===== config.mk =====
export PLATFORM = ihp-sg13g2
export DESIGN_NAME = mem_access_stage_flat
export DESIGN_NICKNAME = d
export VERILOG_FILES = /design/src/rtl/mem_access_stage_pkg.sv /design/src/rtl/mem_access_stage_if.sv /design/src/rtl/mem_access_stage_req_fsm.sv /design/src/rtl/mem_access_stage.sv /design/src/flat_wrapper.sv
export SDC_FILE = /design/constraint.sdc
export NUM_CORES = 1
export LEC_CHECK = 0
export BUFFER_PORTS_ARGS = -buffer_cell sg13g2_buf_2
export CAP_MARGIN = 20
export CORE_MARGIN = 35
export CORE_UTILIZATION = 43
export DETAILED_ROUTE_END_ITERATION = 10
export GPL_TIMING_DRIVEN = 1
export PLACE_DENSITY = 0.91
export SLEW_MARGIN = 20
export SYNTH_ARGS = -nofsm -noshare
export SYNTH_HDL_FRONTEND = slang
export SYNTH_SLANG_ARGS = --single-unit

===== constraint.sdc =====
create_clock -name clk -period 1.8 [get_ports clk]
set_clock_uncertainty 0.15 [all_clocks]
set_input_delay 0.18 -clock clk [delete_from_list [all_inputs] [get_ports clk]]
set_output_delay 0.18 -clock clk [all_outputs]
set_load 0.1 [all_outputs]

===== src/rtl/mem_access_stage_pkg.sv =====
// Shared types and control-bit positions for the MEM pipeline stage.
package mem_stage_pkg;

  typedef enum logic [1:0] {
    IDLE = 2'd0,
    REQ  = 2'd1,
    WAIT = 2'd2
  } mem_state_e;

  // Bit positions inside mem_control_in / wb_control_in
  localparam int MEMCTL_BRANCH    = 2;
  localparam int MEMCTL_READ      = 1;
  localparam int MEMCTL_WRITE     = 0;
  localparam int WBCTL_REG_WRITE  = 1;
  localparam int WBCTL_MEM_TO_REG = 0;

endpackage


===== src/rtl/mem_access_stage_if.sv =====
// Data-memory request/response channel between the MEM stage (master) and memory (slave).
interface mem_access_stage_if #(
  parameter int DATA_WIDTH = 64
);
  logic                  mem_req_valid;
  logic                  mem_req_ready;
  logic                  mem_req_we;
  logic [DATA_WIDTH-1:0] mem_req_addr;
  logic [DATA_WIDTH-1:0] mem_req_wdata;
  logic                  mem_resp_valid;
  logic [DATA_WIDTH-1:0] mem_resp_rdata;

  modport master (
    output mem_req_valid, mem_req_we, mem_req_addr, mem_req_wdata,
    input  mem_req_ready, mem_resp_valid, mem_resp_rdata
  );

  modport slave (
    input  mem_req_valid, mem_req_we, mem_req_addr, mem_req_wdata,
    output mem_req_ready, mem_resp_valid, mem_resp_rdata
  );
endinterface


===== src/rtl/mem_access_stage_req_fsm.sv =====
// Memory-access sequencer: tracks IDLE/REQ/WAIT, drives the request handshake,
// the upstream stall and a one-cycle retire strobe for the MEM/WB registers.
module mem_req_fsm
  import mem_stage_pkg::*;
(
  input  logic clk,
  input  logic reset,
  input  logic i_valid,
  input  logic i_mem_read,
  input  logic i_mem_write,
  input  logic i_misalign,
  input  logic i_req_ready,
  input  logic i_resp_valid,
  output logic o_stall,
  output logic o_req_valid,
  output logic o_req_we,
  output logic o_retire,
  output logic o_load_done
);
  mem_state_e r_state;
  mem_state_e w_next_state;
  logic       w_memop;
  logic       w_store;

  assign w_memop = i_valid & (i_mem_read | i_mem_write);
  // A set read bit wins, so both bits set is treated as a load
  assign w_store = i_mem_write & ~i_mem_read;

  // State register
  always_ff @(posedge clk or negedge reset) begin
    if (!reset) begin
      r_state <= IDLE;
    end else begin
      r_state <= w_next_state;
    end
  end

  // Next-state, handshake and stall decode
  always_comb begin
    w_next_state = r_state;
    o_stall      = 1'b0;
    o_req_valid  = 1'b0;
    o_req_we     = 1'b0;
    o_retire     = 1'b0;
    o_load_done  = 1'b0;
    case (r_state)
      IDLE: begin
        if (w_memop && !i_misalign) begin
          o_stall      = 1'b1;
          w_next_state = REQ;
        end else begin
          o_retire = i_valid;
        end
      end
      REQ: begin
        o_req_valid = 1'b1;
        o_req_we    = w_store;
        if (i_req_ready) begin
          if (w_store) begin
            o_retire     = 1'b1;
            w_next_state = IDLE;
          end else begin
            o_stall      = 1'b1;
            w_next_state = WAIT;
          end
        end else begin
          o_stall = 1'b1;
        end
      end
      WAIT: begin
        if (i_resp_valid) begin
          o_retire     = 1'b1;
          o_load_done  = 1'b1;
          w_next_state = IDLE;
        end else begin
          o_stall = 1'b1;
        end
      end
      default: begin
        w_next_state = IDLE;
      end
    endcase
  end
endmodule


===== src/rtl/mem_access_stage.sv =====
// MEM pipeline stage: branch resolution, data-memory access and MEM/WB payload registers.
// Optional misaligned-access trap enabled by defining MEM_MISALIGN_CHECK_EN.
module mem_access_stage
  import mem_stage_pkg::*;
#(
  parameter int DATA_WIDTH   = 64,
  parameter int REG_ID_WIDTH = 5
) (
  input  logic                    clk,
  input  logic                    reset,
  input  logic                    valid_in,
  input  logic [DATA_WIDTH-1:0]   target_in,
  input  logic                    branch_decision_in,
  input  logic [DATA_WIDTH-1:0]   alu_res_in,
  input  logic [DATA_WIDTH-1:0]   write_data_in,
  input  logic [REG_ID_WIDTH-1:0] dest_in,
  input  logic [2:0]              mem_control_in,
  input  logic [1:0]              wb_control_in,
  output logic                    stall_out,
  output logic                    pc_src_out,
  output logic [DATA_WIDTH-1:0]   target_out,
  mem_access_stage_if.master      mem,
  output logic                    valid_out,
  output logic [DATA_WIDTH-1:0]   read_data_out,
  output logic [DATA_WIDTH-1:0]   alu_res_out,
  output logic [REG_ID_WIDTH-1:0] dest_out,
  output logic [1:0]              wb_control_out,
  output logic                    misalign_out
);
  logic                    w_retire;
  logic                    w_load_done;
  logic                    w_misalign;
  logic [1:0]              w_wb_retire;
  logic                    r_valid;
  logic [DATA_WIDTH-1:0]   r_read_data;
  logic [DATA_WIDTH-1:0]   r_alu_res;
  logic [REG_ID_WIDTH-1:0] r_dest;
  logic [1:0]              r_wb;

  assign pc_src_out         = valid_in & mem_control_in[MEMCTL_BRANCH] & branch_decision_in;
  assign target_out         = target_in;
  assign mem.mem_req_addr   = alu_res_in;
  assign mem.mem_req_wdata  = write_data_in;

  mem_req_fsm u_fsm (
    .clk          (clk),
    .reset        (reset),
    .i_valid      (valid_in),
    .i_mem_read   (mem_control_in[MEMCTL_READ]),
    .i_mem_write  (mem_control_in[MEMCTL_WRITE]),
    .i_misalign   (w_misalign),
    .i_req_ready  (mem.mem_req_ready),
    .i_resp_valid (mem.mem_resp_valid),
    .o_stall      (stall_out),
    .o_req_valid  (mem.mem_req_valid),
    .o_req_we     (mem.mem_req_we),
    .o_retire     (w_retire),
    .o_load_done  (w_load_done)
  );

`ifdef MEM_MISALIGN_CHECK_EN
  logic r_misalign;

  assign w_misalign = valid_in
                    & (mem_control_in[MEMCTL_READ] | mem_control_in[MEMCTL_WRITE])
                    & (alu_res_in[2:0] != 3'd0);

  // Misalign flag travels with the retiring instruction
  always_ff @(posedge clk or negedge reset) begin
    if (!reset) begin
      r_misalign <= 1'b0;
    end else if (w_retire) begin
      r_misalign <= w_misalign;
    end
  end

  assign misalign_out = r_misalign;
`else
  assign w_misalign   = 1'b0;
  assign misalign_out = 1'b0;
`endif

  // A trapped access must not write the register file
  always_comb begin
    w_wb_retire = wb_control_in;
    if (w_misalign) begin
      w_wb_retire[WBCTL_REG_WRITE] = 1'b0;
    end else begin
      w_wb_retire[WBCTL_MEM_TO_REG] = wb_control_in[WBCTL_MEM_TO_REG];
    end
  end

  // MEM/WB payload: load on retire, bubble otherwise
  always_ff @(posedge clk or negedge reset) begin
    if (!reset) begin
      r_valid     <= 1'b0;
      r_read_data <= {DATA_WIDTH{1'b0}};
      r_alu_res   <= {DATA_WIDTH{1'b0}};
      r_dest      <= {REG_ID_WIDTH{1'b0}};
      r_wb        <= 2'b00;
    end else begin
      r_valid <= w_retire;
      if (w_retire) begin
        r_alu_res <= alu_res_in;
        r_dest    <= dest_in;
        r_wb      <= w_wb_retire;
      end else begin
        r_wb <= 2'b00;
      end
      if (w_load_done) begin
        r_read_data <= mem.mem_resp_rdata;
      end
    end
  end

  assign valid_out      = r_valid;
  assign read_data_out  = r_read_data;
  assign alu_res_out    = r_alu_res;
  assign dest_out       = r_dest;
  assign wb_control_out = r_wb;
endmodule


===== src/flat_wrapper.sv =====
// flat-port wrapper written by rule: the top's interface ports become plain ports
module mem_access_stage_flat import mem_stage_pkg::*;
#(
  parameter int DATA_WIDTH   = 64,
  parameter int REG_ID_WIDTH = 5
)
  (clk, reset, valid_in, target_in, branch_decision_in, alu_res_in, write_data_in, dest_in, mem_control_in, wb_control_in, stall_out, pc_src_out, target_out, valid_out, read_data_out, alu_res_out, dest_out, wb_control_out, misalign_out, mem_mem_req_valid, mem_mem_req_we, mem_mem_req_addr, mem_mem_req_wdata, mem_mem_req_ready, mem_mem_resp_valid, mem_mem_resp_rdata);
  mem_access_stage_if #(.DATA_WIDTH(DATA_WIDTH)) mem_i ();
  input  logic clk;
  input  logic reset;
  input  logic valid_in;
  input  logic [DATA_WIDTH-1:0] target_in;
  input  logic branch_decision_in;
  input  logic [DATA_WIDTH-1:0] alu_res_in;
  input  logic [DATA_WIDTH-1:0] write_data_in;
  input  logic [REG_ID_WIDTH-1:0] dest_in;
  input  logic [2:0] mem_control_in;
  input  logic [1:0] wb_control_in;
  output logic stall_out;
  output logic pc_src_out;
  output logic [DATA_WIDTH-1:0] target_out;
  output logic valid_out;
  output logic [DATA_WIDTH-1:0] read_data_out;
  output logic [DATA_WIDTH-1:0] alu_res_out;
  output logic [REG_ID_WIDTH-1:0] dest_out;
  output logic [1:0] wb_control_out;
  output logic misalign_out;
  output wire logic [$bits(mem_i.mem_req_valid)-1:0] mem_mem_req_valid;
  output wire logic [$bits(mem_i.mem_req_we)-1:0] mem_mem_req_we;
  output wire logic [$bits(mem_i.mem_req_addr)-1:0] mem_mem_req_addr;
  output wire logic [$bits(mem_i.mem_req_wdata)-1:0] mem_mem_req_wdata;
  input wire logic [$bits(mem_i.mem_req_ready)-1:0] mem_mem_req_ready;
  input wire logic [$bits(mem_i.mem_resp_valid)-1:0] mem_mem_resp_valid;
  input wire logic [$bits(mem_i.mem_resp_rdata)-1:0] mem_mem_resp_rdata;
  assign mem_mem_req_valid = mem_i.mem_req_valid;
  assign mem_mem_req_we = mem_i.mem_req_we;
  assign mem_mem_req_addr = mem_i.mem_req_addr;
  assign mem_mem_req_wdata = mem_i.mem_req_wdata;
  assign mem_i.mem_req_ready = mem_mem_req_ready;
  assign mem_i.mem_resp_valid = mem_mem_resp_valid;
  assign mem_i.mem_resp_rdata = mem_mem_resp_rdata;
  mem_access_stage #(.DATA_WIDTH(DATA_WIDTH), .REG_ID_WIDTH(REG_ID_WIDTH)) u_core (.clk(clk), .reset(reset), .valid_in(valid_in), .target_in(target_in), .branch_decision_in(branch_decision_in), .alu_res_in(alu_res_in), .write_data_in(write_data_in), .dest_in(dest_in), .mem_control_in(mem_control_in), .wb_control_in(wb_control_in), .stall_out(stall_out), .pc_src_out(pc_src_out), .target_out(target_out), .mem(mem_i), .valid_out(valid_out), .read_data_out(read_data_out), .alu_res_out(alu_res_out), .dest_out(dest_out), .wb_control_out(wb_control_out), .misalign_out(misalign_out));
endmodule

==> results of run 1 <==
-- Yosys cell counts --
library cell	number
a22oi_1	1
and2_1	2
and3_1	1
buf_1	193
buf_16	7
buf_2	6
buf_4	1
buf_8	1
dfrbpq_1	138
inv_1	3
mux2_1	132
mux2_2	2
nand2_1	5
nand2b_1	1
nand3_1	2
nand4_1	1
nor2_1	1
nor2b_2	2
nor3_1	1
nor4_1	1
o21ai_1	1
tielo	1
-- worst min path at each step --
stage	startpoint	end	slack, ns	cells past startpoint
CTS	reset	u_core.read_data_out[26]	0.02	2
floorplan	wb_control_in[0]	u_core.wb_control_out[0]	0.12	1
global placement	u_core.read_data_out[54]	u_core.read_data_out[54]	0.16	1
global route	reset	u_core.read_data_out[26]	0.04	2
finish	reset	u_core.read_data_out[26]	0.04	2
detailed placement	u_core.alu_res_out[2]	u_core.alu_res_out[2]	0.16	1
-- worst max-delay path, cell delays in order (launching register included) --
cell and delay (ns):
dfrbpq_1 0.23, nor2b_2 0.15, nand2_1 0.18, nand3_1 0.24
buf_2 0.19, buf_1 0.23, mux2_1 0.22
-- logic make-up (layout without fill, tap and decap cells) --
logic type	Yosys count	count (layout)
buffers and inverters	211	593
DFF	138	138
muxes	134	134
and+or+nand+nor	17	17
AOI/OAI and AO/OA	2	2
other	1	1
-- repair_timing --
item / in CTS / in global routing
hold endpoints to repair: 137 / 0
gates resized for setup: 0 / 0
hold buffers: 139 / 0
-- layout make-up --
| type | count | area (sq um) | share of cell area [%] |
|---|---|---|---|
| clock buffer | 49 | 1500 | 8.98 |
| clock inverter | 10 | 54.4 | 0.325 |
| inverter | 3 | 16.3 | 0.0975 |
| multi-input combinational | 153 | 2610 | 15.6 |
| sequential | 138 | 6760 | 40.4 |
| tie | 1 | 7.26 | 0.0433 |
| timing repair buffer | 531 | 5800 | 34.6 |
-- state kept, by name, summed over array words and instances (netlist names) --
name and count:
u_core.wb_control_out 2, u_core.read_data_out 64, u_core.valid_out 1, u_core.u_fsm.r_state 2, u_core.dest_out 5, u_core.alu_res_out 64
-- per-layer routing --
layer	share of wire, %	global-route usage, %	routed length (um)	vias up
Metal1	-	-	-	2354
Metal5	0.27	0	126	-
Metal2	52	27.9	24500	2787
Metal3	42	16.8	19900	367
Metal4	6.2	1.27	2930	10
-- per-stage QoR --
step | power [mW] | cell area, sq um
2_1_floorplan | 13.6 | 11200
3_3_place_gp | 14.8 | 12900
3_5_place_dp | 14.9 | 12900
4_1_cts | 19.0 | 16800
5_1_grt | 19.6 | 16800
6_report | 19.2 | 16800
-- power breakdown --
| group | internal (mW) | switching [mW] | total, mW |
|---|---|---|---|
| sequential | 6.17 | 0.659 | 6.83 |
| clock | 2.65 | 1.20 | 3.85 |
| combinational | 1.86 | 6.69 | 8.55 |
| total | 10.7 | 8.54 | 19.2 |
==> summary.md, run 1 <==
| Metric | Value |
|---|---|
| Avg Cell Area, Syn | `approximately 22 sq um` |
| Critical Path End | `u_core.alu_res_out[11]` |
| Endpoints failing hold | `0` |
| CTS buffer count | `49` |
| Endpoint type of the worst setup path | `register` |
| Largest family of logic cells by synthesized area | `multiplexers` |
| Share of layout cells above drive strength 1 | `46.4%` |
| Die Span X | `between 200 and 250 um` |
| Compound-Gate Fraction of Synth Area | `0.178%` |
| Critical path type | `reg2reg` |
| Post-route setup slack | `0.104 ns` |
| Detailed Routing Iterations Pass 1 | `5` |
| Failing checks | `max-fanout violations` |
| Crit-path max FO | `8` |
| Max Cap Violations | `0` |
| Clk sinks | `roughly 140` |
| Main area contributors after synthesis | `dfrbpq_1 (60%), mux2_1 (21%), buf_1 (12%)` |
| Final Critical Period | `1.70 ns` |
| R2R depth | `6` |
| Leak Pwr | `~740 nW` |
| TritonCTS clock tree | `built` |
| Post-Syn Area | `approximately 11000 sq um` |
| Final Setup Violations | `0` |
| Setup bufs post-CTS | `0` |
| Clock transition at the registers of the reported paths | `0.03 ns` |
| Die area | `roughly 54000 sq um` |
| GRT Util Overall | `~11%` |
| Global route overflow | `0` |
| Filler cells | `slightly above 900` |
| Distinct cells, synth | `22` |
| Clock Tree Buf Depth | `3` |
| Io pins | `approximately 610` |
| Status | `finished, violations left` |
| Initial antenna violation count | `0` |
| Non-filler cells, final | `a little under 900` |
| Part of the Yosys area used for sequential elements | `approximately three fifths` |
| Antenna viol nets, final | `0` |
| Worst Tran Pin Value | `about 0.39 ns` |
| Max H-tree Level | `5` |
| Worst-Skew Late Latency | `between 0.3 and 0.4 ns` |
| Site Rows | `a little over 40` |
| Vias in the first global route | `approximately 5600` |
| Port Buffer Count | `about 350` |
| Commonest non-fill, non-tap cell in the layout | `buf_2` |
| Antenna Cells | `0` |
| Hold slack final | `0.0408 ns` |
| Pin count of the biggest net entering global routing | `17` |
| CP Launch Point | `u_core.u_fsm.r_state[1]` |
| Synth-to-layout area growth | `49.5%` |
| Drt wl/cell | `53.6 um` |
| Final Max Tran Viols | `0` |
| Worst r2r src | `u_core.u_fsm.r_state[1]` |
| Final period util | `between 90 and 100%` |
| Root Driver | `buf_8` |
| Vias per std cell | `6.24` |
| PD cells | `approximately 1100 nW/um^2` |
| Max-fanout violation count | `1` |
| RSZ-0062 raised after global routing | `no` |
| Total Routed Length | `47400 um` |
| Max_slew headroom | `between 80% and 90%` |
| #FFs+latches synth | `roughly 140` |
| Nets | `~1100` |
| Yosys Warn Count | `1` |
| Yosys top cell by area | `dfrbpq_1` |
| R2R setup slack | `0.10 ns` |
| Die height | `~230 um` |
| Final core occ | `between 60% and 70%` |
| Setup TNS | `0 ns` |
| Dpl cells | `~690` |
| Simple-gate share of the synthesized area | `about 1.4%` |
| First-pass GRT wire length | `around 62000 um` |
| Most frequent cells in the layout | `buf_2 (354), dlygate4sd3_1 (139), dfrbpq_1 (138), mux2_1 (132)` |
| Arrival time at the worst endpoint | `1.79 ns` |
| Highest clock rate | `between 500 and 600 MHz` |
| XOR/XNOR share of the synthesized area | `0%` |
| Syn Nets | `between 700 and 800` |
| Tap cells | `0` |
| Min-delay worst type | `in2async` |
| Worst reg2reg endpoint | `u_core.alu_res_out[11]` |
| Pre-CTS WS | `0.142 ns` |
| CORE AREA | `25000 sq um` |
| IR drop worst, VDD | `about 9 mV` |
| Post-synth top area share | `about three fifths` |
| Final Wtd Congestion | `approximately 0.64` |
| Post-DP HPWL | `approximately 32000 um` |
| Mux contribution to synthesized area | `between 20% and 30%` |
| # DRC | `0` |
| Vias | `~5500` |
| Worst Setup Start Kind | `register` |
| Post-Syn Instances | `about 500` |
| DR iter-0 viols | `444` |
| Initial core utilization | `44.8%` |
| Worst path required time | `about 1.9 ns` |
Note: power is estimated with default switching activity, not from simulation.
==> inputs of run 2 (changes only) <==
CELL_PAD_IN_SITES_DETAIL_PLACEMENT = 0   (was not set)
CELL_PAD_IN_SITES_GLOBAL_PLACEMENT = 1   (was not set)
CORE_UTILIZATION = 32   (was 43)
PLACE_DENSITY = 0.92   (was 0.91)
==> summary.md, run 2 (synthesized netlist as in run 1, its figures left out) <==
| Metric | Value |
|---|---|
| Status | `finished, violations left` |
| Failing checks | `max-fanout violations` |
| Final Critical Period | `1.69 ns` |
| # DRC | `0` |
| Crit-path max cell delay | `between 0.2 and 0.3 ns` |
| Worst Setup Start Kind | `register` |
| Worst path depth | `7` |
| Max_slew headroom | `79.6%` |
| Die Span X | `about 260 um` |
| Crit-path max FO | `8` |
| TritonCTS clock tree | `built` |
| Nets | `1155` |
| Clock transition at the registers of the reported paths | `0.03 ns` |
| CORE AREA | `33900 sq um` |
| Clk sinks | `about 140` |
| Tap cells | `0` |
| Vias | `around 4800` |
| Final period util | `between 90% and 100%` |
| First-pass GRT wire length | `slightly above 50000 um` |
| Leak Pwr | `around 1300 nW` |
| Filler cells | `roughly 1800` |
| Hold slack final | `0.0196 ns` |
| Final Setup Violations | `0` |
| Die height | `approximately 260 um` |
| Critical path type | `reg2reg` |
| Placed inst area | `between 10000 and 15000 sq um` |
| Pin count of the biggest net entering global routing | `17` |
| Most frequent cells in the layout | `buf_2 (355), dlygate4sd3_1 (140), dfrbpq_1 (138), mux2_1 (132)` |
| Final core occ | `approximately 50%` |
| CTS buffer count | `49` |
| Antenna viol nets, final | `0` |
| Post-DP HPWL | `~29000 um` |
| Post-CTS sizing | `0` |
| Clock Tree Buf Depth | `3` |
| Worst Tran Pin Value | `0.511 ns` |
| Initial antenna violation count | `0` |
| Max H-tree Level | `5` |
| Setup TNS | `0 ns` |
| Initial core utilization | `around a third` |
| Endpoints failing hold | `0` |
| Final Max Tran Viols | `0` |
| Endpoint type of the worst setup path | `register` |
| PD cells | `around 1100 nW/um^2` |
| Share of layout cells above drive strength 1 | `between 40% and 50%` |
| WL Metal4 | `between 800 and 900 um` |
| Crit path buf inv count | `4` |
| Site Rows | `between 40 and 50` |
| Crit-path slowest cell | `buf_1` |
| R2R setup slack | `0.11 ns` |
| Non-filler cells, final | `between 800 and 900` |
| R2R depth | `7` |
| Reg area | `6760 sq um` |
| Die area | `around 66000 sq um` |
| Io pins | `around 600` |
| Hold Path Cell Cnt | `4` |
| Worst r2r src | `u_core.u_fsm.r_state[1]` |
| Most used cell, CP | `buf_1` |
| Port Buffer Count | `between 300 and 400` |
| Footprint of the multi-input gates | `between 2000 and 3000 sq um` |
| Overall power | `between 15 and 20 mW` |
| Root Driver | `buf_8` |
| Post-Layout Inst Area | `around 17000 sq um` |
| Worst reg2reg endpoint | `u_core.read_data_out[18]` |
| Delay-heaviest family, CP | `buffers and inverters` |
| Max Cap Violations | `0` |
| Worst-Skew Late Latency | `0.36 ns` |
| Top Metal Used | `Metal4` |
| Synth-to-layout area growth | `50.2%` |
| Min-delay worst type | `in2reg` |
| RSZ-0062 raised after global routing | `no` |
| DR iter-0 viols | `~250` |
| IR drop worst, VDD | `14.8 mV` |
| Dpl cells | `692` |
| Metal2 WL | `about 21000 um` |
| Highest clock rate | `slightly below 600 MHz` |
| Total Routed Length | `approximately 38000 um` |
| Drt wl/cell | `42.9 um` |
| CP Launch Point | `u_core.u_fsm.r_state[1]` |
| Detailed Routing Iterations Pass 1 | `4` |
| Final Wtd Congestion | `0.624` |
| Global route overflow | `0` |
| Metal3 routed WL | `approximately 16000 um` |
| Vias per std cell | `approximately 5.4` |
| Commonest non-fill, non-tap cell in the layout | `buf_2` |
| Worst path required time | `~1.9 ns` |
| Worst path cell trace | `nor2b_2 > nand2_1 > buf_1 > buf_1 > buf_1 > buf_1 > mux2_1` |
| Post-route setup slack | `around 0.11 ns` |
| GRT Util Overall | `between 7 and 8%` |
| Arrival time at the worst endpoint | `1.78 ns` |
| Hold EP | `u_core.u_fsm.r_state[0]` |
| Hold Path Origin | `mem_control_in[1]` |
| Antenna Cells | `0` |
| Pre-CTS WS | `roughly 0.12 ns` |
| Vias in the first global route | `between 5000 and 6000` |
| Max-fanout violation count | `1` |
## run 2: changes by cell type in the layout (fill, tap and decap cells not counted), sizes merged
cell	previous run	this run
buf	441	446
dlygate4sd3	139	140
## run 2: worst max path at each step
stage                                           to
after CTS                   u_core.alu_res_out[37]
after detailed placement  u_core.read_data_out[52]
after floorplan                     mem_mem_req_we
after global routing      u_core.read_data_out[50]
final                     u_core.read_data_out[18]
after global placement      u_core.alu_res_out[25]
## run 2: final cells by class
type | instances | area share, %
Sequential cell | 138 | 40.2
Timing Repair Buffer | 537 | 34.9
Multi-Input combinational cell | 153 | 15.5
Clock buffer | 49 | 8.93
Clock inverter | 10 | 0.323
Inverter | 3 | 0.0970
Tie cell | 1 | 0.0431
## run 2: worst min-delay path: cells and delay by family
family,cells,cell delay (ns)
and+or+nand+nor,1,0.04
muxes,1,0.10
AOI/OAI and AO/OA,1,0.11
buffers and inverters,1,0.07
## run 2: timing repair
item / CTS / global route
setup buffers: 0 / 0
endpoints found under the hold margin: 138 / 0
hold buffers: 140 / 0
## run 2: power by group
group	switching, mW	internal [mW]
Clock	1.12	2.65
Sequential	0.511	6.17
Combinational	6.47	1.88
## run 2: routing by layer
| layer | vias up | GRT usage, % |
|---|---|---|
| Metal1 | 2358 | - |
| Metal5 | - | 0 |
| Metal4 | 0 | 0.305 |
| Metal2 | 2316 | 18.8 |
| Metal3 | 114 | 11.1 |
